Note: the PDK is modified. The flow below ran on IHP SG13G2 with a modified .lib file, in which the cells' delays, pin capacitances and power were randomly rescaled. The results are therefore not those of the original IHP SG13G2. The other PDK files (.lef, .gds, wire RC) are unchanged.

$ cat config.mk
export PLATFORM = ihp-sg13g2
export DESIGN_NAME = vote_tally
export DESIGN_NICKNAME = d
export VERILOG_FILES = /design/src/rtl/vote_pkg.sv /design/src/rtl/vote_debounce.sv /design/src/rtl/vote_tally.sv
export SDC_FILE = /design/constraint.sdc
export NUM_CORES = 1
export LEC_CHECK = 0
export ABC_AREA = 1
export BUFFER_PORTS_ARGS = -buffer_cell sg13g2_buf_2
export CAP_MARGIN = 20
export CORE_MARGIN = 20
export CORE_UTILIZATION = 59
export DETAILED_ROUTE_END_ITERATION = 7
export LIB_FILES = /design/modified/sg13g2_stdcell_typ_1p20V_25C.lib
export PLACE_DENSITY = 0.8
export SLEW_MARGIN = 20
export SYNTH_ARGS = -nofsm -noshare
export SYNTH_HDL_FRONTEND = slang
export SYNTH_SLANG_ARGS = --single-unit
$ cat constraint.sdc
create_clock -name clk -period 2.1 [get_ports clk]
set_input_delay 0.105 -clock clk [delete_from_list [all_inputs] [get_ports clk]]
set_output_delay 0.105 -clock clk [all_outputs]
set_load 0.1 [all_outputs]
$ cat src/rtl/vote_pkg.sv
// vote_pkg
// Shared definitions for the vote_tally slice: the debounce channel state
// type, the default debounce length for the board clock, and a width helper
// that never returns zero so single-value counters still get one bit.
package vote_pkg;

  // 50 MHz board clock: one second of stable level accepts a press.
  localparam int DEBOUNCE_MAX = 50000000;

  // Phase of one debounce channel, decoded from its synchronised level and
  // its counter value.
  typedef enum logic [1:0] {
    DB_RELEASED = 2'd0,
    DB_COUNTING = 2'd1,
    DB_HELD     = 2'd2
  } db_state_e;

  // Bits needed to hold values 0 .. value-1, with a floor of one bit.
  function automatic int clog2_min1(input int value);
    if (value <= 2) begin
      return 1;
    end
    return $clog2(value);
  endfunction

endpackage

$ cat src/rtl/vote_debounce.sv
// vote_debounce
// One candidate channel: a two-flop synchroniser for the raw button, a
// saturating debounce counter, and a one-shot accept strobe.
// Ports:
//   clk      system clock
//   reset    asynchronous active-high reset
//   btn_i    raw asynchronous button level, active-high
//   accept_o single-cycle strobe in the cycle the counter reaches
//            DEBOUNCE_CYC (combinational, consumed on the next edge)
module vote_debounce
  import vote_pkg::*;
#(
  parameter int DEBOUNCE_CYC = DEBOUNCE_MAX
) (
  input  logic clk,
  input  logic reset,
  input  logic btn_i,
  output logic accept_o
);

  localparam int DB_W = clog2_min1(DEBOUNCE_CYC + 1);
  localparam logic [DB_W-1:0] DB_FULL = DB_W'(DEBOUNCE_CYC);
  localparam logic [DB_W-1:0] DB_LAST = DB_W'(DEBOUNCE_CYC - 1);

  logic [1:0]      sync_q, sync_d;
  logic [DB_W-1:0] db_cnt_q, db_cnt_d;
  db_state_e       db_state;
  logic            level_s;

  assign level_s = sync_q[1];

  // Synchroniser shift: bit 0 takes the raw pin, bit 1 is the safe level.
  always_comb begin
    sync_d = {sync_q[0], btn_i};
  end

  // Phase decode. The counter parks at DB_FULL while the level stays high,
  // which is what limits a held button to a single accepted press.
  always_comb begin
    db_state = DB_RELEASED;
    if (level_s) begin
      if (db_cnt_q == DB_FULL) begin
        db_state = DB_HELD;
      end else begin
        db_state = DB_COUNTING;
      end
    end
  end

  // Next counter value and the accept strobe.
  always_comb begin
    db_cnt_d = db_cnt_q;
    accept_o = 1'b0;
    case (db_state)
      DB_RELEASED: db_cnt_d = '0;
      DB_COUNTING: begin
        db_cnt_d = db_cnt_q + 1'b1;
        accept_o = (db_cnt_q == DB_LAST);
      end
      DB_HELD:     db_cnt_d = db_cnt_q;
      default:     db_cnt_d = '0;
    endcase
  end

  always_ff @(posedge clk or posedge reset) begin
    if (reset) begin
      sync_q   <= '0;
      db_cnt_q <= '0;
    end else begin
      sync_q   <= sync_d;
      db_cnt_q <= db_cnt_d;
    end
  end

endmodule

$ cat src/rtl/vote_tally.sv
// vote_tally
// Parametrised voting machine: N_CAND debounced candidate buttons feed
// independent saturating vote counters. A registered running total, a
// selectable display and leader/tie detection drive the LED bank.
// Ports:
//   clk          system clock
//   reset        asynchronous active-high reset
//   btn          raw candidate buttons, active-high
//   vote_en      voting open; presses accepted while low are discarded
//   sel          display select, lowest set bit wins; zero shows the total
//   disp_out     registered display value
//   total_votes  registered sum of all counters
//   leader_idx   lowest index holding the maximum count
//   leader_valid at least one vote has been counted
//   tie          more than one candidate holds the maximum count
//   sat          sticky per-candidate saturation flags
//   vote_pulse   one-cycle pulse per counted vote
module vote_tally
  import vote_pkg::*;
#(
  parameter int N_CAND       = 4,
  parameter int CNT_W        = 8,
  parameter int DEBOUNCE_CYC = DEBOUNCE_MAX,
  localparam int IDX_W       = $clog2(N_CAND),
  localparam int TOT_W       = CNT_W + IDX_W
) (
  input  logic              clk,
  input  logic              reset,
  input  logic [N_CAND-1:0] btn,
  input  logic              vote_en,
  input  logic [N_CAND-1:0] sel,
  output logic [CNT_W-1:0]  disp_out,
  output logic [TOT_W-1:0]  total_votes,
  output logic [IDX_W-1:0]  leader_idx,
  output logic              leader_valid,
  output logic              tie,
  output logic [N_CAND-1:0] sat,
  output logic [N_CAND-1:0] vote_pulse
);

  localparam logic [CNT_W-1:0] CNT_MAX = {CNT_W{1'b1}};

  logic [N_CAND-1:0] accept;

  logic [CNT_W-1:0]  cnt_q [N_CAND];
  logic [CNT_W-1:0]  cnt_d [N_CAND];
  logic [N_CAND-1:0] sat_q, sat_d;
  logic [N_CAND-1:0] vote_pulse_q, vote_pulse_d;
  logic [TOT_W-1:0]  total_votes_q, total_votes_d;
  logic [CNT_W-1:0]  disp_out_q, disp_out_d;
  logic [IDX_W-1:0]  leader_idx_q, leader_idx_d;
  logic              leader_valid_q, leader_valid_d;
  logic              tie_q, tie_d;
  logic [CNT_W-1:0]  max_cnt;
  logic              other_at_max;

  for (genvar g = 0; g < N_CAND; g++) begin : g_chan
    vote_debounce #(
      .DEBOUNCE_CYC(DEBOUNCE_CYC)
    ) u_debounce (
      .clk     (clk),
      .reset   (reset),
      .btn_i   (btn[g]),
      .accept_o(accept[g])
    );
  end

  // Vote counting. Every channel is handled independently so simultaneous
  // presses all land in the same cycle; a press at full scale only marks
  // the channel saturated and does not pulse.
  always_comb begin
    sat_d        = sat_q;
    vote_pulse_d = '0;
    for (int i = 0; i < N_CAND; i++) begin
      cnt_d[i] = cnt_q[i];
      if (accept[i] && vote_en) begin
        if (cnt_q[i] != CNT_MAX) begin
          cnt_d[i]        = cnt_q[i] + 1'b1;
          vote_pulse_d[i] = 1'b1;
        end else begin
          sat_d[i] = 1'b1;
        end
      end
    end
  end

  // Running total. TOT_W carries IDX_W extra bits, enough for N_CAND
  // full-scale counters, so the sum never wraps.
  always_comb begin
    total_votes_d = '0;
    for (int i = 0; i < N_CAND; i++) begin
      total_votes_d = total_votes_d + TOT_W'(cnt_q[i]);
    end
  end

  // Display mux. Scanning from the top down lets the lowest set sel bit
  // overwrite the others. With no bit set the freshly summed total is shown,
  // clamped to the LED width, so it lines up with total_votes.
  always_comb begin
    if (total_votes_d > TOT_W'(CNT_MAX)) begin
      disp_out_d = CNT_MAX;
    end else begin
      disp_out_d = total_votes_d[CNT_W-1:0];
    end
    for (int i = N_CAND - 1; i >= 0; i--) begin
      if (sel[i]) begin
        disp_out_d = cnt_q[i];
      end
    end
  end

  // Leader search. The strict greater-than keeps the lowest index on equal
  // counts; a second pass flags any other index sharing that maximum. With
  // all counts zero max_cnt stays zero, which clears valid and tie.
  always_comb begin
    max_cnt      = '0;
    leader_idx_d = '0;
    other_at_max = 1'b0;
    for (int i = 0; i < N_CAND; i++) begin
      if (cnt_q[i] > max_cnt) begin
        max_cnt      = cnt_q[i];
        leader_idx_d = IDX_W'(i);
      end
    end
    for (int i = 0; i < N_CAND; i++) begin
      if ((cnt_q[i] == max_cnt) && (IDX_W'(i) != leader_idx_d)) begin
        other_at_max = 1'b1;
      end
    end
    leader_valid_d = (max_cnt != '0);
    tie_d          = other_at_max && leader_valid_d;
  end

  always_ff @(posedge clk or posedge reset) begin
    if (reset) begin
      for (int i = 0; i < N_CAND; i++) begin
        cnt_q[i] <= '0;
      end
      sat_q          <= '0;
      vote_pulse_q   <= '0;
      total_votes_q  <= '0;
      disp_out_q     <= '0;
      leader_idx_q   <= '0;
      leader_valid_q <= 1'b0;
      tie_q          <= 1'b0;
    end else begin
      for (int i = 0; i < N_CAND; i++) begin
        cnt_q[i] <= cnt_d[i];
      end
      sat_q          <= sat_d;
      vote_pulse_q   <= vote_pulse_d;
      total_votes_q  <= total_votes_d;
      disp_out_q     <= disp_out_d;
      leader_idx_q   <= leader_idx_d;
      leader_valid_q <= leader_valid_d;
      tie_q          <= tie_d;
    end
  end

  assign disp_out     = disp_out_q;
  assign total_votes  = total_votes_q;
  assign leader_idx   = leader_idx_q;
  assign leader_valid = leader_valid_q;
  assign tie          = tie_q;
  assign sat          = sat_q;
  assign vote_pulse   = vote_pulse_q;

endmodule

$ cat ihp-sg13g2_excerpts/config.mk
# Excerpt of ihp-sg13g2/config.mk
# The design's config.mk overrides what is set with ?=.
export DONT_USE_CELLS += \
sg13g2_lgcp_1 \
sg13g2_sighold \
sg13g2_slgcp_1 \
sg13g2_dfrbp_2
export CORE_MARGIN ?= 17.5
export PLACE_DENSITY ?= 0.65
export MIN_ROUTING_LAYER    ?= Metal2
export MAX_ROUTING_LAYER    ?= Metal5
$ cat ihp-sg13g2_excerpts/tech.lef
# Excerpt of ihp-sg13g2/lef/sg13g2_tech.lef
LAYER Metal2
  TYPE ROUTING ;
  DIRECTION VERTICAL ;
  PITCH 0.48 ;
  WIDTH 0.20 ;
END Metal2
LAYER Metal3
  TYPE ROUTING ;
  DIRECTION HORIZONTAL ;
  PITCH 0.42 ;
  WIDTH 0.20 ;
END Metal3
LAYER Metal4
  TYPE ROUTING ;
  DIRECTION VERTICAL ;
  PITCH 0.48 ;
  WIDTH 0.20 ;
END Metal4
LAYER Metal5
  TYPE ROUTING ;
  DIRECTION HORIZONTAL ;
  PITCH 0.42 ;
  WIDTH 0.20 ;
END Metal5
# Excerpt of ihp-sg13g2/lef/sg13g2_stdcell.lef
SITE CoreSite
  CLASS CORE ;
  SIZE 0.48 BY 3.78 ;
END CoreSite
$ cat ihp-sg13g2_excerpts/setRC.tcl
# Excerpt of ihp-sg13g2/setRC.tcl
# Resistance in kohm and capacitance in pF, per um of wire. Final timing uses extracted values instead.
set_layer_rc -layer Metal2 -resistance 2.53519E-03 -capacitance 1.69121E-04
set_layer_rc -layer Metal3 -resistance 1.54329E-03 -capacitance 1.82832E-04
set_layer_rc -layer Metal4 -resistance 6.31424E-04 -capacitance 1.66454E-04
set_layer_rc -layer Metal5 -resistance 6.84051E-04 -capacitance 8.57431E-05
set_wire_rc -signal -resistance 2.07259E-03 -capacitance 1.73072E-04
set_wire_rc -clock -resistance 2.48603E-03 -capacitance 1.44812E-04
$ cat ihp-sg13g2_excerpts/modified/cells.lib
/* Modified .lib (not the original IHP SG13G2 values) */
/* Excerpt of the modified library that the flow read. Cells: for some kinds of gate, the type with
   the most instances after synthesis of run 1. Some cells of the worst setup path after synthesis
   of run 1 are included. Delay tables are given for some arcs of that path, cut to the rows and
   columns near its slews and loads. Where several tables fit an arc's edges, the slowest sets its
   delay; tables that set no delay on this path are left out. Further tables are examples, with
   their first few index points only. Other cells, attributes and tables are omitted. */
/* /design/modified/sg13g2_stdcell_typ_1p20V_25C.lib (modified) */
library (sg13g2_stdcell_typ_1p20V_25C) {
  delay_model : table_lookup;
  capacitive_load_unit (1,pf);
  leakage_power_unit : "1pW";
  time_unit : "1ns";
  voltage_unit : "1V";
  nom_voltage : 1.2;
  power_lut_template (POWER_7x7ds1) {
    variable_1 : input_transition_time;
    variable_2 : total_output_net_capacitance;
  }
  lu_table_template (TIMING_DELAY_7x7ds1) {
    variable_1 : input_net_transition;
    variable_2 : total_output_net_capacitance;
  }
  power_lut_template (passive_POWER_7x1ds1) {
    variable_1 : input_transition_time;
  }
  cell (sg13g2_a21oi_1) {
    area : 9.072;
    cell_leakage_power : 88.1473;
    pin (Y) {
      direction : "output";
      function : "!((A1*A2)+B1)";
      timing () {
        related_pin : "B1";
        timing_sense : negative_unate;
        timing_type : combinational;
        when : "(A1 * !A2)";
        cell_rise (TIMING_DELAY_7x7ds1) {
          index_1 ("0.0186, 0.0966");
          index_2 ("0.001, 0.0234, 0.039");
          values ( \
            "0.025666, 0.103172, 0.155707", \
            "0.041455, 0.123609, 0.176288" \
          );
        }
      }
    }
    pin (A1) {
      direction : "input";
      capacitance : 0.0037674;
    }
    pin (A2) {
      direction : "input";
      capacitance : 0.00381186;
    }
    pin (B1) {
      direction : "input";
      capacitance : 0.00359786;
    }
  }
  cell (sg13g2_and2_1) {
    area : 9.072;
    cell_leakage_power : 199.535;
    pin (X) {
      direction : "output";
      function : "(A*B)";
      timing () {
        related_pin : "A";
        timing_sense : positive_unate;
        timing_type : combinational;
        cell_rise (TIMING_DELAY_7x7ds1) {
          index_1 ("0.0186, 0.0966");
          index_2 ("0.001, 0.0234");
          values ( \
            "0.0457453, 0.0932066", \
            "0.0679562, 0.116089" \
          );
        }
      }
    }
    pin (A) {
      direction : "input";
      capacitance : 0.00241543;
    }
    pin (B) {
      direction : "input";
      capacitance : 0.00240931;
    }
  }
  cell (sg13g2_buf_1) {
    area : 7.2576;
    cell_leakage_power : 138.999;
    pin (X) {
      direction : "output";
      function : "A";
      timing () {
        related_pin : "A";
        timing_sense : positive_unate;
        timing_type : combinational;
        cell_rise (TIMING_DELAY_7x7ds1) {
          index_1 ("0.0186, 0.0966, 0.174");
          index_2 ("0.001, 0.0234, 0.039");
          values ( \
            "0.0243534, 0.0565044, 0.0778566", \
            "0.0406574, 0.0731217, 0.0945087", \
            "0.0508561, 0.0836817, 0.105028" \
          );
        }
      }
    }
    pin (A) {
      direction : "input";
      capacitance : 0.00242183;
    }
  }
  cell (sg13g2_dfrbpq_1) {
    area : 48.9888;
    cell_leakage_power : 684.091;
    pin (Q) {
      direction : "output";
      function : "IQ";
      timing () {
        related_pin : "CLK";
        timing_sense : non_unate;
        timing_type : rising_edge;
        cell_rise (TIMING_DELAY_7x7ds1) {
          index_1 ("0.0186, 0.0966");
          index_2 ("0.001, 0.0234");
          values ( \
            "0.0953503, 0.135149", \
            "0.118269, 0.158418" \
          );
        }
      }
    }
    pin (CLK) {
      direction : "input";
      capacitance : 0.00296356;
      internal_power () {
        rise_power (passive_POWER_7x1ds1) {
          index_1 ("0.0186, 0.0966");
          values ( \
            "0.013919, 0.0134322" \
          );
        }
      }
    }
    pin (D) {
      direction : "input";
      capacitance : 0.00151899;
    }
    pin (RESET_B) {
      direction : "input";
      capacitance : 0.00544273;
    }
    ff (IQ,IQN) {
      clear : "RESET_B'";
      clocked_on : "CLK";
      next_state : "D";
    }
  }
  cell (sg13g2_inv_1) {
    area : 5.4432;
    cell_leakage_power : 70.5636;
    pin (Y) {
      direction : "output";
      function : "!(A)";
      internal_power () {
        related_pin : "A";
        rise_power (POWER_7x7ds1) {
          index_1 ("0.0186, 0.0966, 0.174");
          index_2 ("0.001, 0.0234");
          values ( \
            "0.0013058, 0.00167918", \
            "0.00130541, 0.00147133", \
            "0.0014632, 0.00142343" \
          );
        }
      }
    }
    pin (A) {
      direction : "input";
      capacitance : 0.00358431;
    }
  }
  cell (sg13g2_inv_2) {
    area : 7.2576;
    pin (Y) {
      direction : "output";
      function : "!(A)";
      timing () {
        related_pin : "A";
        timing_sense : negative_unate;
        timing_type : combinational;
        cell_fall (TIMING_DELAY_7x7ds1) {
          index_1 ("0.0186, 0.0966");
          index_2 ("0.001, 0.0468");
          values ( \
            "0.0100356, 0.0415668", \
            "0.0198465, 0.0680044" \
          );
        }
      }
    }
    pin (A) {
      direction : "input";
      capacitance : 0.0070936;
    }
  }
  cell (sg13g2_nand2_1) {
    area : 7.2576;
    cell_leakage_power : 95.8698;
    pin (Y) {
      direction : "output";
      function : "!(A*B)";
      internal_power () {
        related_pin : "B";
        rise_power (POWER_7x7ds1) {
          index_1 ("0.0186, 0.0966");
          index_2 ("0.001, 0.0234, 0.039");
          values ( \
            "0.00170715, 0.00183627, 0.00181467", \
            "0.00157364, 0.00171714, 0.00172169" \
          );
        }
      }
    }
    pin (A) {
      direction : "input";
      capacitance : 0.0032611;
    }
    pin (B) {
      direction : "input";
      capacitance : 0.00336528;
    }
  }
  cell (sg13g2_nand2_2) {
    area : 10.8864;
    pin (Y) {
      direction : "output";
      function : "!(A*B)";
      timing () {
        related_pin : "A";
        timing_sense : negative_unate;
        timing_type : combinational;
        cell_fall (TIMING_DELAY_7x7ds1) {
          index_1 ("0.0186, 0.0966");
          index_2 ("0.001, 0.0468, 0.078");
          values ( \
            "0.016933, 0.0783771, 0.118941", \
            "0.0296852, 0.10363, 0.144687" \
          );
        }
      }
    }
    pin (A) {
      direction : "input";
      capacitance : 0.00631853;
    }
    pin (B) {
      direction : "input";
      capacitance : 0.00645584;
    }
  }
  cell (sg13g2_nor2_1) {
    area : 7.2576;
    cell_leakage_power : 111.117;
    pin (Y) {
      direction : "output";
      function : "!(A+B)";
    }
    pin (A) {
      direction : "input";
      capacitance : 0.00334475;
    }
    pin (B) {
      direction : "input";
      capacitance : 0.00321097;
    }
  }
  cell (sg13g2_nor2_2) {
    area : 10.8864;
    pin (Y) {
      direction : "output";
      function : "!(A+B)";
      timing () {
        related_pin : "B";
        timing_sense : negative_unate;
        timing_type : combinational;
        cell_rise (TIMING_DELAY_7x7ds1) {
          index_1 ("0.0186, 0.0966");
          index_2 ("0.001, 0.0234");
          values ( \
            "0.0242275, 0.0774674", \
            "0.0402362, 0.103929" \
          );
        }
      }
    }
    pin (A) {
      direction : "input";
      capacitance : 0.00638365;
    }
    pin (B) {
      direction : "input";
      capacitance : 0.00616475;
    }
  }
  cell (sg13g2_o21ai_1) {
    area : 9.072;
    cell_leakage_power : 151.968;
    pin (Y) {
      direction : "output";
      function : "!((A1+A2)*B1)";
      timing () {
        related_pin : "A2";
        timing_sense : negative_unate;
        timing_type : combinational;
        cell_fall (TIMING_DELAY_7x7ds1) {
          index_1 ("0.0186, 0.0966");
          index_2 ("0.001, 0.0234");
          values ( \
            "0.0369631, 0.125653", \
            "0.0588117, 0.158617" \
          );
        }
      }
    }
    pin (A1) {
      direction : "input";
      capacitance : 0.00428187;
    }
    pin (A2) {
      direction : "input";
      capacitance : 0.00424256;
    }
    pin (B1) {
      direction : "input";
      capacitance : 0.00407623;
    }
  }
  cell (sg13g2_or2_1) {
    area : 9.072;
    cell_leakage_power : 142.47;
    pin (X) {
      direction : "output";
      function : "(A+B)";
      timing () {
        related_pin : "A";
        timing_sense : positive_unate;
        timing_type : combinational;
        cell_rise (TIMING_DELAY_7x7ds1) {
          index_1 ("0.0186, 0.0966, 0.174");
          index_2 ("0.001, 0.0234, 0.039");
          values ( \
            "0.028747, 0.0623939, 0.0845447", \
            "0.0477005, 0.0816143, 0.103792", \
            "0.0599235, 0.0942806, 0.116438" \
          );
        }
      }
    }
    pin (A) {
      direction : "input";
      capacitance : 0.002765;
    }
    pin (B) {
      direction : "input";
      capacitance : 0.00257277;
    }
  }
  cell (sg13g2_xnor2_1) {
    area : 14.5152;
    cell_leakage_power : 222.034;
    pin (Y) {
      direction : "output";
      function : "!(A^B)";
      timing () {
        related_pin : "A";
        timing_sense : non_unate;
        timing_type : combinational;
        cell_rise (TIMING_DELAY_7x7ds1) {
          index_1 ("0.0186, 0.0966");
          index_2 ("0.001, 0.0234");
          values ( \
            "0.0331816, 0.113713", \
            "0.0499821, 0.133336" \
          );
        }
      }
    }
    pin (A) {
      direction : "input";
      capacitance : 0.0047223;
    }
    pin (B) {
      direction : "input";
      capacitance : 0.00427418;
    }
  }
}
The following results are with the modified .lib, not the original.
After elaboration in Yosys (flattened, before gate mapping)
Index checks and enable logic that the tools add are counted.

word-level totals
  output and inout port bits = 30
  register bits after elaboration = 174
  word-level logic and storage cells = 128

operators by class
  multiplexer cells = 40
  magnitude comparators = 5
  equal/unequal tests = 27
  reduce and logical (&&, ||, !) cells = 19
  bitwise operators = 4
  add/sub/neg operators = 11

operators with widths
  cell                     number
  $eq A26 B26 Y1 const B   8
  $pmux W26 S2             4
  $add A26 B1 Y26 const B  4
  $mux W8                  9
  $add A8 B1 Y8 const B    4
  $eq A8 B8 Y1             4
  $ne A8 B8 Y1 const B     4
  $gt A8 B8 Y1             3
  $mux W2                  10
  $mux W1                  17
  $reduce_and A2 Y1        8
  $add A10 B8 Y10          1
  $add A9 B8 Y10           1
  $gt A10 B8 Y1 const B    1
  $add A8 B8 Y9            1
  $logic_and A1 B1 Y1      9
  $eq A2 B1 Y1 const B     4
  $eq A2 B2 Y1 const B     4
  $gt A8 B1 Y1 const B     1
  $reduce_bool A8 Y1       1
  $ne A2 B2 Y1 const A     2
  $not A1 Y1               4
  $ne A1 B2 Y1 const A     1
  $reduce_bool A2 Y1       1

Logic depth before layout (Yosys ltp)
Gate-level depths: netlist of run 1.

  word-level depth = 15
  depth in mapped cells = 41

By module
Synthesis of run 1 repeated with hierarchy kept, for this count alone.

unflattened totals
  cells, all modules = 1325
  area total of the unflattened synthesis = 18439.6 um2

modules (own cells, without submodules)
  module         cells an instance  times used  area an instance (um2)
  vote_debounce  171                4           2516.6
  vote_tally     641                1           8373.3

Worst setup path before layout of run 1
No wires, ideal clock.

  kind = flip-flop to flip-flop
  start = reg g_chan[1].u_debounce.db_cnt_q[0]
  end = reg g_chan[1].u_debounce.db_cnt_q[25]
  required time = 2.028 ns
  stages on the path, launching flop included = 37
  buffers on the path = 0
  slack = 0.507 ns
  arrival = 1.521 ns
  cell sequence = dfrbpq_1 -> nand2_2 -> nor2_2 -> inv_2 -> nor2_2 -> inv_2 -> nor2_2 -> inv_2 -> nor2_2 -> inv_2 -> nor2_2 -> inv_2 -> nor2_2 -> inv_2 -> nor2_2 -> nand2_2 -> nor2_2 -> inv_2 -> nor2_2 -> inv_2 -> nor2_2 -> nand2_2 -> nor2_2 -> nand2_2 -> nor3_2 -> nand2_2 -> nor2_2 -> inv_2 -> nor2_2 -> inv_2 -> nor2_2 -> inv_2 -> nor2_2 -> inv_2 -> nor2_2 -> o21ai_1 -> a21oi_1

on the way
  longest elaborated chain between the ends = 5
  elaborated cells on any way between the ends = 7
  classes of those cells = add/sub: 1; eq/ne: 3; mux: 3

RTL lines
  element                                                                  line                 RTL
  start, declared                                                          vote_debounce.sv:26  logic [DB_W-1:0] db_cnt_q, db_cnt_d;
  start signal, assigned                                                   vote_debounce.sv:71  db_cnt_q <= db_cnt_d;
  parallel branches: the longest is 5 deep, another holds $add A26 B1 Y26  --

Several ways; the timed one is not identified.
A chain may end at the register's enable or synchronous reset.

Worst setup path after layout of run 1
  start = reg cnt_q[28] (netlist name)
  end = reg tie_q, in the netlist tie

on the way
  longest elaborated chain between the ends = 15
  elaborated cells on any way between the ends = 29
  classes of those cells = order compare: 4; eq/ne: 7; mux: 11; reduce/logical: 7

RTL lines
  element                                             line               RTL
  start, declared                                     vote_tally.sv:45   logic [CNT_W-1:0] cnt_q [N_CAND];
  start signal, assigned by index                     vote_tally.sv:148  cnt_q[i] <= cnt_d[i];
  $gt A8 B1 Y1                                        vote_tally.sv:120  if (cnt_q[i] > max_cnt) begin
  $mux W8                                             vote_tally.sv:120
  $gt A8 B8 Y1                                        vote_tally.sv:120
  $mux W8                                             vote_tally.sv:120
  $gt A8 B8 Y1                                        vote_tally.sv:120
  $mux W8                                             vote_tally.sv:120
  $gt A8 B8 Y1                                        vote_tally.sv:120
  $mux W8 or $mux W2 (tied branches)                  vote_tally.sv:120
  $eq A8 B8 Y1 or $reduce_bool A2 Y1 (tied branches)  vote_tally.sv:126  if ((cnt_q[i] == max_cnt) && (IDX_W'(i) != leader_idx_d)) begin
  $logic_and A1 B1 Y1                                 vote_tally.sv:126
  $mux W1 (4 in a row)                                vote_tally.sv:126
  $logic_and A1 B1 Y1 *                               vote_tally.sv:131  tie_d = other_at_max && leader_valid_d;
  net tie_d                                           vote_tally.sv:53   logic tie_q, tie_d;
  end signal, assigned                                vote_tally.sv:156  tie_q <= tie_d;
  end, declared                                       vote_tally.sv:53

The timed path passes the listed nets; every way through them passes the cells marked *.

Cells and area after synthesis of run 1, for the excerpt's cell types
instances and area
  cell                           number  area of all instances (um2)
  inv_1                          255     1388.0
  nand2_1                        224     1625.7
  dfrbpq_1                       174     8524.1
  nor2_1                         117     849.1
  a21oi_1                        72      653.2
  xnor2_1                        69      1001.5
  o21ai_1                        39      353.8
  buf_1                          29      210.5
  nor2_2                         25      272.2
  nand2_2                        17      185.1
  inv_2                          15      108.9
  and2_1                         8       72.6
  or2_1                          3       27.2
  types not in the excerpt (19)  316     3278.4
  total                          1363    18550.2

Cell delays on the worst setup path before layout of run 1
No wires, ideal clock.

start of the path
  kind = flip-flop to flip-flop
  launch clock arrival = 0.0000 ns

arc by arc
  cell             arc     edge in and out  input transition (ns)  load capacitance (pF)  arc delay (ns)
  dfrbpq_1         CLK->Q  rise->rise       0.0000                 0.0123                 0.1099
  nand2_2          A->Y    rise->fall       0.0369                 0.0125                 0.0361
  nor2_2           B->Y    fall->rise       0.0316                 0.0072                 0.0422
  inv_2            A->Y    rise->fall       0.0389                 0.0125                 0.0216
  nor2_2           B->Y    fall->rise       0.0165                 0.0072                 0.0385
  inv_2            A->Y    rise->fall       0.0370                 0.0125                 0.0213
  nor2_2           B->Y    fall->rise       0.0163                 0.0072                 0.0384
  inv_2            A->Y    rise->fall       0.0374                 0.0125                 0.0213
  nor2_2           B->Y    fall->rise       0.0163                 0.0072                 0.0385
  inv_2            A->Y    rise->fall       0.0374                 0.0125                 0.0213
  nor2_2           B->Y    fall->rise       0.0163                 0.0152                 0.0574
  inv_2            A->Y    rise->fall       0.0625                 0.0117                 0.0251
  [13 not listed]  --      --               --                     --                     --
  nand2_2          A->Y    rise->fall       0.0922                 0.0127                 0.0477
  nor2_2           B->Y    fall->rise       0.0375                 0.0105                 0.0518
  inv_2            A->Y    rise->fall       0.0498                 0.0092                 0.0208
  nor2_2           B->Y    fall->rise       0.0148                 0.0150                 0.0564
  inv_2            A->Y    rise->fall       0.0618                 0.0060                 0.0199
  nor2_2           B->Y    fall->rise       0.0133                 0.0116                 0.0480
  inv_2            A->Y    rise->fall       0.0506                 0.0098                 0.0214
  nor2_2           B->Y    fall->rise       0.0153                 0.0117                 0.0488
  inv_2            A->Y    rise->fall       0.0512                 0.0092                 0.0210
  nor2_2           B->Y    fall->rise       0.0150                 0.0117                 0.0486
  o21ai_1          A2->Y   rise->fall       0.0512                 0.0035                 0.0565
  a21oi_1          B1->Y   fall->rise       0.0408                 0.0015                 0.0319

end of the path
  arrival = 1.5212 ns
  required time = 2.0284 ns
  slack = 0.5072 ns

The following results are with the modified .lib, not the original.
==> results of run 1 <==
==> per-layer routing <==
| layer | GRT usage (%) | vias up | wire length [µm] |
|---|---|---|---|
| Metal1 | - | 4674 | - |
| Metal2 | 24.0 | 3954 | 17200 |
| Metal4 | 0.0742 | 6 | 1670 |
| Metal3 | 14.3 | 273 | 13900 |
| Metal5 | 0 | - | 33 |
==> cell usage after synthesis (24+ instances only) <==
master,count,area (µm²)
nand4_1,26,283
nor4_1,27,294
o21ai_1,39,354
buf_1,29,210
nand2b_1,24,218
nor2_2,25,272
inv_1,255,1390
nor2_1,117,849
a21oi_1,72,653
nor3_1,49,445
dfrbpq_1,174,8520
xnor2_1,69,1000
nand2_1,224,1630
nand3_1,110,998
==> registers in the layout, summed over array words and instances (netlist names) <==
register                    count
g_chan.u_debounce.db_cnt_q    104
cnt_q                          32
total_votes                    10
disp_out                        8
g_chan.u_debounce.sync_q        8
sat                             4
vote_pulse                      4
leader_idx                      2
leader_valid                    1
tie                             1
==> cells in the final DEF, fill, tap and decap left out, drive strengths merged, types with 5 or more instances in the layout <==
cell | netlist | routed
nor2 | 142 | 142
nand3b | 5 | 5
a22oi | 6 | 6
inv | 270 | 270
dfrbpq | 174 | 174
and2 | 8 | 8
nand2 | 241 | 241
a21oi | 73 | 73
nand3 | 110 | 110
nor2b | 10 | 10
nand4 | 26 | 26
xor2 | 6 | 6
o21ai | 39 | 39
nor3 | 52 | 52
a221oi | 7 | 7
buf | 46 | 161
a21o | 18 | 18
xnor2 | 69 | 69
nand2b | 24 | 24
nor4 | 28 | 28
==> worst paths after layout <==
path                                                           from                                       endpoint  slack (ps)  cells after the start
min in group asynchronous                                     reset  g_chan[2].u_debounce.db_cnt_q[13]$_DFFE_PP0N_         120                      2
hold / removal                                               sel[0]                          disp_out[0]$_DFF_PP0_          80                      2
hold reg to reg            g_chan[2].u_debounce.sync_q[0]$_DFF_PP0_       g_chan[2].u_debounce.sync_q[1]$_DFF_PP0_         110                      0
setup reg to reg                              cnt_q[28]$_DFFE_PP0P_                                  tie$_DFF_PP0_         160                     37
setup / recovery                              cnt_q[28]$_DFFE_PP0P_                                  tie$_DFF_PP0_         160                     37
max in group asynchronous                                     reset                          disp_out[2]$_DFF_PP0_        1510                      7
==> cell families after synthesis <==
| logic type | after synthesis | share of synthesized area (%) |
|---|---|---|
| AO/OA/AOI/OAI | 143 | 7.64 |
| AND/OR/NAND/NOR | 655 | 30.0 |
| XOR/XNOR | 75 | 5.87 |
| flip-flops | 174 | 46.0 |
| buffers and inverters | 316 | 10.5 |
==> area by class of cell <==
| type | instances | area (µm²) |
|---|---|---|
| Fill cell | 1503 | 10200 |
| Sequential cell | 174 | 8530 |
| Multi-Input combinational cell | 873 | 8080 |
| Clock buffer | 63 | 1630 |
| Inverter | 270 | 1500 |
| Timing Repair Buffer | 102 | 849 |
==> power breakdown <==
group	switching (mW)	internal, mW
sequential	0.0111	5.61
clock	1.12	3.26
combinational	0.142	0.0553
==> worst max-delay path: cells and delay by family (launching register included) <==
kind,cells,cell delay [ps]
flip-flops,1,170
AND/OR/NAND/NOR,28,1250
buffers and inverters,6,340
AO/OA/AOI/OAI,2,70
XOR/XNOR,1,50
==> timing repair <==
item,CTS,global route
hold endpoints to repair,4,0
resized for setup,0,2
setup endpoints to repair,0,2
setup buffers,0,1
hold buffers,4,0
==> impl_metrics.tcl, run 1 <==
set metrics [dict create \
    status "finished with violations" \
    violations "fanout limit" \
    syn2layout_area_growth_pct 11.0 \
    ys_seq_area_share_pct 46.0 \
    io_buffers 40 \
    core_area_um2 30800 \
    synth_cells 1363 \
    fin_nets 1481 \
    grtUsageTotal_pct 9.32 \
    dieArea_um2 47200 \
    relSlewSlack_pct 88.9 \
    drt_iter0_markers 543 \
    syn_nets 1374 \
    root_buffer "buf_8" \
    grt_max_degree 17 \
    post-dp-hpwl_um 25100 \
    power_density_nw_per_um2 495 \
    max_freq_ghz 0.516 \
    ctsHtreeMaxLevel 5 \
    end_kind "register" \
    layout.cells.non_filler 1482 \
    p_leak_nw 841 \
    clk_pin_slew_ps 10 \
    numCtsBuffers 49 \
    ir_drop_mv 8.48 \
    globalplace.congestion 0.553 \
    netlist_area_um2 18600 \
    synth.avg_cell_area_um2 13.6 \
    rsz0062_at_grt "no" \
    clk_latency_ps 170 \
    crit_path_start_kind "register" \
    synth_cell_types 32 \
    fanout_violations 1 \
    drv_cap 0 \
    design_area_um2 20600 \
    grt_pass1_wl_um 53800 \
    placed_area_um2 18900 \
    layout_setup_ws_ps 164 \
    finalHoldViolCount 0 \
    period_needed_ps 1940 \
    whs_ps 76.6 \
    viasPerCell 6.01 \
    cts_buffer_depth 3 \
    fin_util_pct 66.8 \
    nWellTaps 0 \
    antenna_found_initial 0 \
    cts_tree "built" \
    grt_pass1_vias 8795 \
    initial_core_util_pct 60.2 \
    worstSetupPathType "register to register" \
    finalCritPeriodShare_pct 92.2 \
    critPathMostFrequentCell "nand2_1" \
    drc 0 \
    totalPowerFinal_mw 10.2 \
    cp_slowest_cell "dfrbpq_1" \
    setup_viol 0 \
    slowest_delay_ps 170 \
    slew_violations 0 \
    cp.required_ps 2200 \
    vias 8907 \
    wire_per_inst_um 22.1 \
    dp.cells 1414 \
    ys_seq_elements 174 \
    drt-total-wl_um 32800 \
    pin_count 41 \
    drtAntennaViolNets 0 \
    grt-ovfl-total 0 \
    first_pass_iters 5 \
    clock-sinks 174 \
    tns_ps 0 \
    hold_class "input pin to register" \
    drive_gt1_share_pct 11.3 \
    yosysWarnings 1 \
    skew_ps 8.65 \
    diodes 0 \
    arrival_ps 2040 \
    die_h_um 217 \
    cp_max_fo 8 \
    num_rows 46 \
    pre_cts_slack_ps 131 \
    ys.flop_type "dfrbpq_1" \
    worst_pin_slew_ps 279 \
    fp.dieW_um 217 \
]
(Power assumes the default switching activity.)
==> run 2: changes to the inputs <==
BUFFER_PORTS_ARGS = not set   (was -buffer_cell sg13g2_buf_2)
CORE_UTILIZATION = 63   (was 59)
DONT_BUFFER_PORTS = 1   (was not set)
GPL_TIMING_DRIVEN = 0   (was not set)
PLACE_DENSITY = 0.83   (was 0.8)
The following results are with the modified .lib, not the original.
==> impl_metrics.tcl, run 2 (synthesized netlist as in run 1, its figures left out) <==
set metrics [dict create \
    critPathMostFrequentCell "nand2_2" \
    power_frac_comb_pct 1.6 \
    whs_path_depth 3 \
    tns_ps 0 \
    layout_commonest_cell "inv_1" \
    fin_nets 1481 \
    num_rows 44 \
    drtAntennaViolNets 0 \
    diodes 0 \
    grtUsageTotal_pct 10.1 \
    switchingPower_mw 1.30 \
    hold_end "cnt_q[6]$_DFFE_PP0P_" \
    largest_reg_flops 104 \
    drive_gt1_share_pct 12.1 \
    fp.dieW_um 212 \
    grt_max_degree 17 \
    ir_drop_mv 6.19 \
    drv_cap 0 \
    end_kind "register" \
    r2r_slack_ps 110 \
    drc 0 \
    grt_pass1_vias 8986 \
    viasPerCell 6.16 \
    max_freq_ghz 0.502 \
    worstSetupPathType "register to register" \
    vias 9129 \
    wl_metal3_um 14400 \
    drt_iter0_markers 619 \
    worst_pin_slew_ps 293 \
    nWellTaps 0 \
    cts_buffer_depth 3 \
    clock-sinks 174 \
    power_density_nw_per_um2 492 \
    slew_violations 0 \
    top_register "g_chan.u_debounce.db_cnt_q" \
    finalHoldViolCount 0 \
    cp.required_ps 2200 \
    ctsHtreeMaxLevel 5 \
    relSlewSlack_pct 88.3 \
    root_buffer "buf_8" \
    numCtsBuffers 49 \
    wire_per_inst_um 22.7 \
    period_needed_ps 1990 \
    cp_slowest_cell "dfrbpq_1" \
    syn2layout_area_growth_pct 12.0 \
    arrival_ps 2090 \
    p_seq_share_pct 55.3 \
    slowest_delay_ps 100 \
    dieArea_um2 44800 \
    setup_viol 0 \
    cts_tree "built" \
    drt-total-wl_um 33600 \
    final_cell_mix "inv_1, nand2_1, dfrbpq_1" \
    clk_pin_slew_ps 10 \
    status "finished with violations" \
    post-dp-hpwl_um 25400 \
    finalCritPeriodShare_pct 94.9 \
    initial_core_util_pct 65.1 \
    p_leak_nw 690 \
    fin_util_pct 72.9 \
    wl_metal2_um 17100 \
    skew_ps 4.21 \
    hold_class "input pin to register" \
    core_area_um2 28500 \
    pin_count 41 \
    violations "fanout limit" \
    crit_path_start_kind "register" \
    p_int_mw 8.92 \
    timing.rr.start "cnt_q[29]$_DFFE_PP0P_" \
    grt_pass1_wl_um 54200 \
    totalPowerFinal_mw 10.2 \
    die_h_um 212 \
    first_pass_iters 5 \
    switching_share_pct 12.7 \
    wl_metal4_um 2030 \
    design_area_um2 20800 \
    grt-ovfl-total 0 \
    worstHoldStart "vote_en" \
    reg2reg_depth 43 \
    clk_latency_ps 170 \
    cp_max_fo 8 \
    reg2reg_to "tie$_DFF_PP0_" \
    placed_area_um2 18900 \
    globalplace.congestion 0.491 \
    antenna_found_initial 0 \
    pwr-share-clk_pct 43.1 \
    io_buffers 0 \
    fanout_violations 1 \
]
run 2: cell types whose count changed in the layout (fill, tap and decap cells not counted), moves of 4 or more:
cell	before	now
nand2_2	17	34
nand2_1	224	207
nor2_1	117	112
nor2_2	25	30
buf_1	58	70
buf_8	33	37
buf_2	54	26
buf_4	0	12
run 2: worst max-delay path by stage:
| stage | from | end | cells after the start |
|---|---|---|---|
| 3_5_place_dp | cnt_q[17]$_DFFE_PP0P_ | tie$_DFF_PP0_ | 41 |
| 3_3_place_gp | reset | disp_out[0]$_DFF_PP0_ | 1 |
| 2_1_floorplan | reset | cnt_q[0]$_DFFE_PP0P_ | 1 |
| 6_report | cnt_q[29]$_DFFE_PP0P_ | tie$_DFF_PP0_ | 43 |
| 5_1_grt | cnt_q[29]$_DFFE_PP0P_ | tie$_DFF_PP0_ | 43 |
| 4_1_cts | cnt_q[20]$_DFFE_PP0P_ | tie$_DFF_PP0_ | 43 |
run 2: stage by stage:
stage                     hold slack, ps  worst slack [ps]  instances
after floorplan                      111               144       1363
after global placement               111              -478       1363
after detailed placement             112              -143       1413
after CTS                           69.2              5.97       1480
after global routing                75.6             -31.1       1482
final                               77.0               108       1482
run 2: layout make-up:
type,count,area (µm²)
clock buffers,63,1630
flip-flops and latches,174,8530
plain buffers,46,455
fillers,1283,7730
inverters,270,1500
repair buffers,56,495
multi-input cells,873,8160
run 2: layer usage:
metal / track usage, % / vias to the layer above / part of all wire (%)
Metal3: 15.7 / 366 / 43
Metal2: 25.6 / 4073 / 51
Metal1: - / 4683 / -
Metal5: 0 / - / 0.13
Metal4: 0.158 / 7 / 6.0
run 2: critical path, delay by kind of cell (launching register included):
kind / cells / cell delay (ps)
simple gates: 25 / 990
buf+inv: 14 / 560
compound gates: 1 / 40
xor+xnor: 3 / 200
flops: 1 / 100
run 2: what timing repair did:
action	CTS	global route
hold buffers	4	0
setup endpoints to repair	2	3
hold endpoints to repair	4	0
setup buffers	0	2
pin swaps	1	7
gates resized for setup	11	33
run 2: power by group through the flow:
stage                     combinational, mW  sequential, mW  clock, mW
after floorplan                       0.100            5.69          0
after global placement                0.127            5.71          0
after detailed placement              0.156            5.67          0
after CTS                             0.163            5.65       4.43
after global routing                  0.180            5.65       4.58
final                                 0.162            5.65       4.40
==> run 3: changes to the inputs <==
--- a/config.mk
+++ b/config.mk
@@ -18,3 +18,4 @@
 export SYNTH_ARGS = -nofsm -noshare
 export SYNTH_HDL_FRONTEND = slang
+export SYNTH_HIERARCHICAL = 1
 export SYNTH_SLANG_ARGS = --single-unit
==> constraint.sdc (replaced) <==
create_clock -name clk -period 2.1 [get_ports clk]
set_input_delay 0.315 -clock clk [delete_from_list [all_inputs] [get_ports clk]]
set_output_delay 0.315 -clock clk [all_outputs]
set_load 0.1 [all_outputs]
The following results are with the modified .lib, not the original.
==> impl_metrics.tcl, run 3 <==
set metrics [dict create \
    status "finished with violations" \
    violations "fanout limit" \
    dp.cells 1378 \
    largest_reg_flops 104 \
    root_buffer "buf_8" \
    die_h_um 211 \
    ir_drop_mv 8.54 \
    crit_path_start_kind "register" \
    grt_util_metal4_pct 0.218 \
    grt-ovfl-total 0 \
    synth_cells 1325 \
    max_freq_ghz 0.498 \
    grt_max_degree 17 \
    final_cell_mix "inv_1, nand2_1, dfrbpq_1" \
    fanout_violations 1 \
    layout.cells.non_filler 1449 \
    totalPowerFinal_mw 10.2 \
    viasPerCell 6.23 \
    diodes 0 \
    initial_core_util_pct 64.9 \
    clock-sinks 174 \
    use_metal2_pct 25.7 \
    syn_nets 1336 \
    first_pass_iters 5 \
    clk_pin_slew_ps 20 \
    yosysWarnings 7 \
    synth_top_cell_by_area "dfrbpq_1" \
    whs_ps 114 \
    pin_count 41 \
    dieArea_um2 44600 \
    finalCritPeriodShare_pct 95.7 \
    period_needed_ps 2010 \
    slowest_delay_ps 100 \
    fill_cells 1262 \
    hold_class "register to register" \
    cp.required_ps 2190 \
    fin_util_pct 72.3 \
    top_register "g_chan.u_debounce/db_cnt_q" \
    p_leak_nw 704 \
    critPathMostFrequentCell "nand2_2" \
    fin_nets 1448 \
    slew_violations 0 \
    skew_ps 6.87 \
    synth.avg_cell_area_um2 13.9 \
    grtUsageTotal_pct 9.88 \
    ys.flop_type "dfrbpq_1" \
    layout_setup_ws_ps 90.3 \
    io_buffers 0 \
    drtAntennaViolNets 0 \
    end_kind "register" \
    post-dp-hpwl_um 24900 \
    cp_slowest_cell "dfrbpq_1" \
    r2r_slack_ps 90 \
    num_rows 44 \
    tns_ps 0 \
    drt_iter0_markers 701 \
    numCtsBuffers 49 \
    ys_seq_area_share_pct 46.2 \
    nWellTaps 0 \
    worst_pin_slew_ps 345 \
    worstSetupPathType "register to register" \
    globalplace.congestion 0.486 \
    design_area_um2 20500 \
    yosysMostFrequentCell "inv_1" \
    pre_cts_slack_ps -107 \
    drc 0 \
    grt_pass1_wl_um 52700 \
    netlist_area_um2 18400 \
    clk_latency_ps 170 \
    fp.dieW_um 211 \
    synthTopCellsByCount "inv_1, nand2_1, dfrbpq_1" \
    ctsHtreeMaxLevel 5 \
    syn2layout_area_growth_pct 11.4 \
    drv_cap 0 \
    ys_seq_elements 174 \
    drt-total-wl_um 33400 \
    drive_gt1_share_pct 11.0 \
    hold_buffers 0 \
    vias 9029 \
    grtUsagemetal3_pct 14.8 \
    synth_area_leaders "dfrbpq_1, nand2_1, inv_1, nand3_1, xnor2_1" \
    finalHoldViolCount 0 \
    grt-busiest-layer "Metal2" \
    antenna_found_initial 0 \
    cp_max_fo 8 \
    power_density_nw_per_um2 498 \
    core_area_um2 28400 \
    layout_commonest_cell "inv_1" \
    setup_viol 0 \
    cts_buffer_depth 3 \
    arrival_ps 2100 \
    placed_area_um2 18800 \
    wire_per_inst_um 23.0 \
    relSlewSlack_pct 86.3 \
    yosysTopAreaCellShare_pct 46.2 \
    grt_pass1_vias 8546 \
    cts_tree "built" \
    synth_cell_types 32 \
]
run 3: changes by cell type after synthesis, moves of 11 or more:
cell	delta
a221oi_1	+12
nor2_2	-14
nand3_1	+14
nor2_1	-55
o21ai_1	-11
nand2_2	+26
nand2b_1	+11
nor2b_1	+13
inv_2	-11
inv_1	-14
run 3: per-layer routing:
layer,share of wire (%),wire length (µm)
Metal3,42,13900
Metal5,0.32,108
Metal2,52,17300
Metal4,5.9,1970
run 3: path summary, 6_finish.rpt:
kind / startpoint / end / depth (start not counted)
worst max-delay path: cnt_q[16]$_DFFE_PP0P_ / tie$_DFF_PP0_ / 39
worst min-delay path: g_chan[1].u_debounce/sync_q[0]$_DFF_PP0_ / g_chan[1].u_debounce/sync_q[1]$_DFF_PP0_ / 0
worst max register to register: cnt_q[16]$_DFFE_PP0P_ / tie$_DFF_PP0_ / 39
worst min register to register: g_chan[1].u_debounce/sync_q[0]$_DFF_PP0_ / g_chan[1].u_debounce/sync_q[1]$_DFF_PP0_ / 0
max in group asynchronous: reset / cnt_q[9]$_DFFE_PP0P_ / 5
min in group asynchronous: reset / g_chan[0].u_debounce/db_cnt_q[9]$_DFFE_PP0N_ / 2
run 3: cells by family after synthesis:
family | count (synthesis) | share of synthesized area (%)
xor+xnor | 74 | 5.83
simple gates | 655 | 30.8
buf+inv | 286 | 9.58
flops | 174 | 46.2
compound gates | 136 | 7.57
run 3: what timing repair did:
action                     CTS  global route
resized for setup            4             9
pin swaps                    0             2
setup endpoints to repair    2             2
setup buffers                0             8
run 3: power breakdown:
| part | switching [mW] | total (mW) | internal, mW |
|---|---|---|---|
| clock | 1.14 | 4.40 | 3.26 |
| combinational | 0.115 | 0.161 | 0.0468 |
| sequential | 0.0381 | 5.67 | 5.63 |
run 3: worst max-delay path, delay by kind of cell, from the launching register on:
kind / cells / cell delay (ps)
compound gates: 2 / 90
simple gates: 24 / 1090
buf+inv: 11 / 550
flops: 1 / 100
xor+xnor: 2 / 110
run 3: layout make-up:
cell class	count	area (µm²)	area share, %
Buffer	39	405	1.97
Sequential cell	174	8530	41.5
Inverter	247	1370	6.65
Timing Repair Buffer	61	461	2.24
Multi-Input combinational cell	865	8160	39.7
Clock buffer	63	1630	7.94
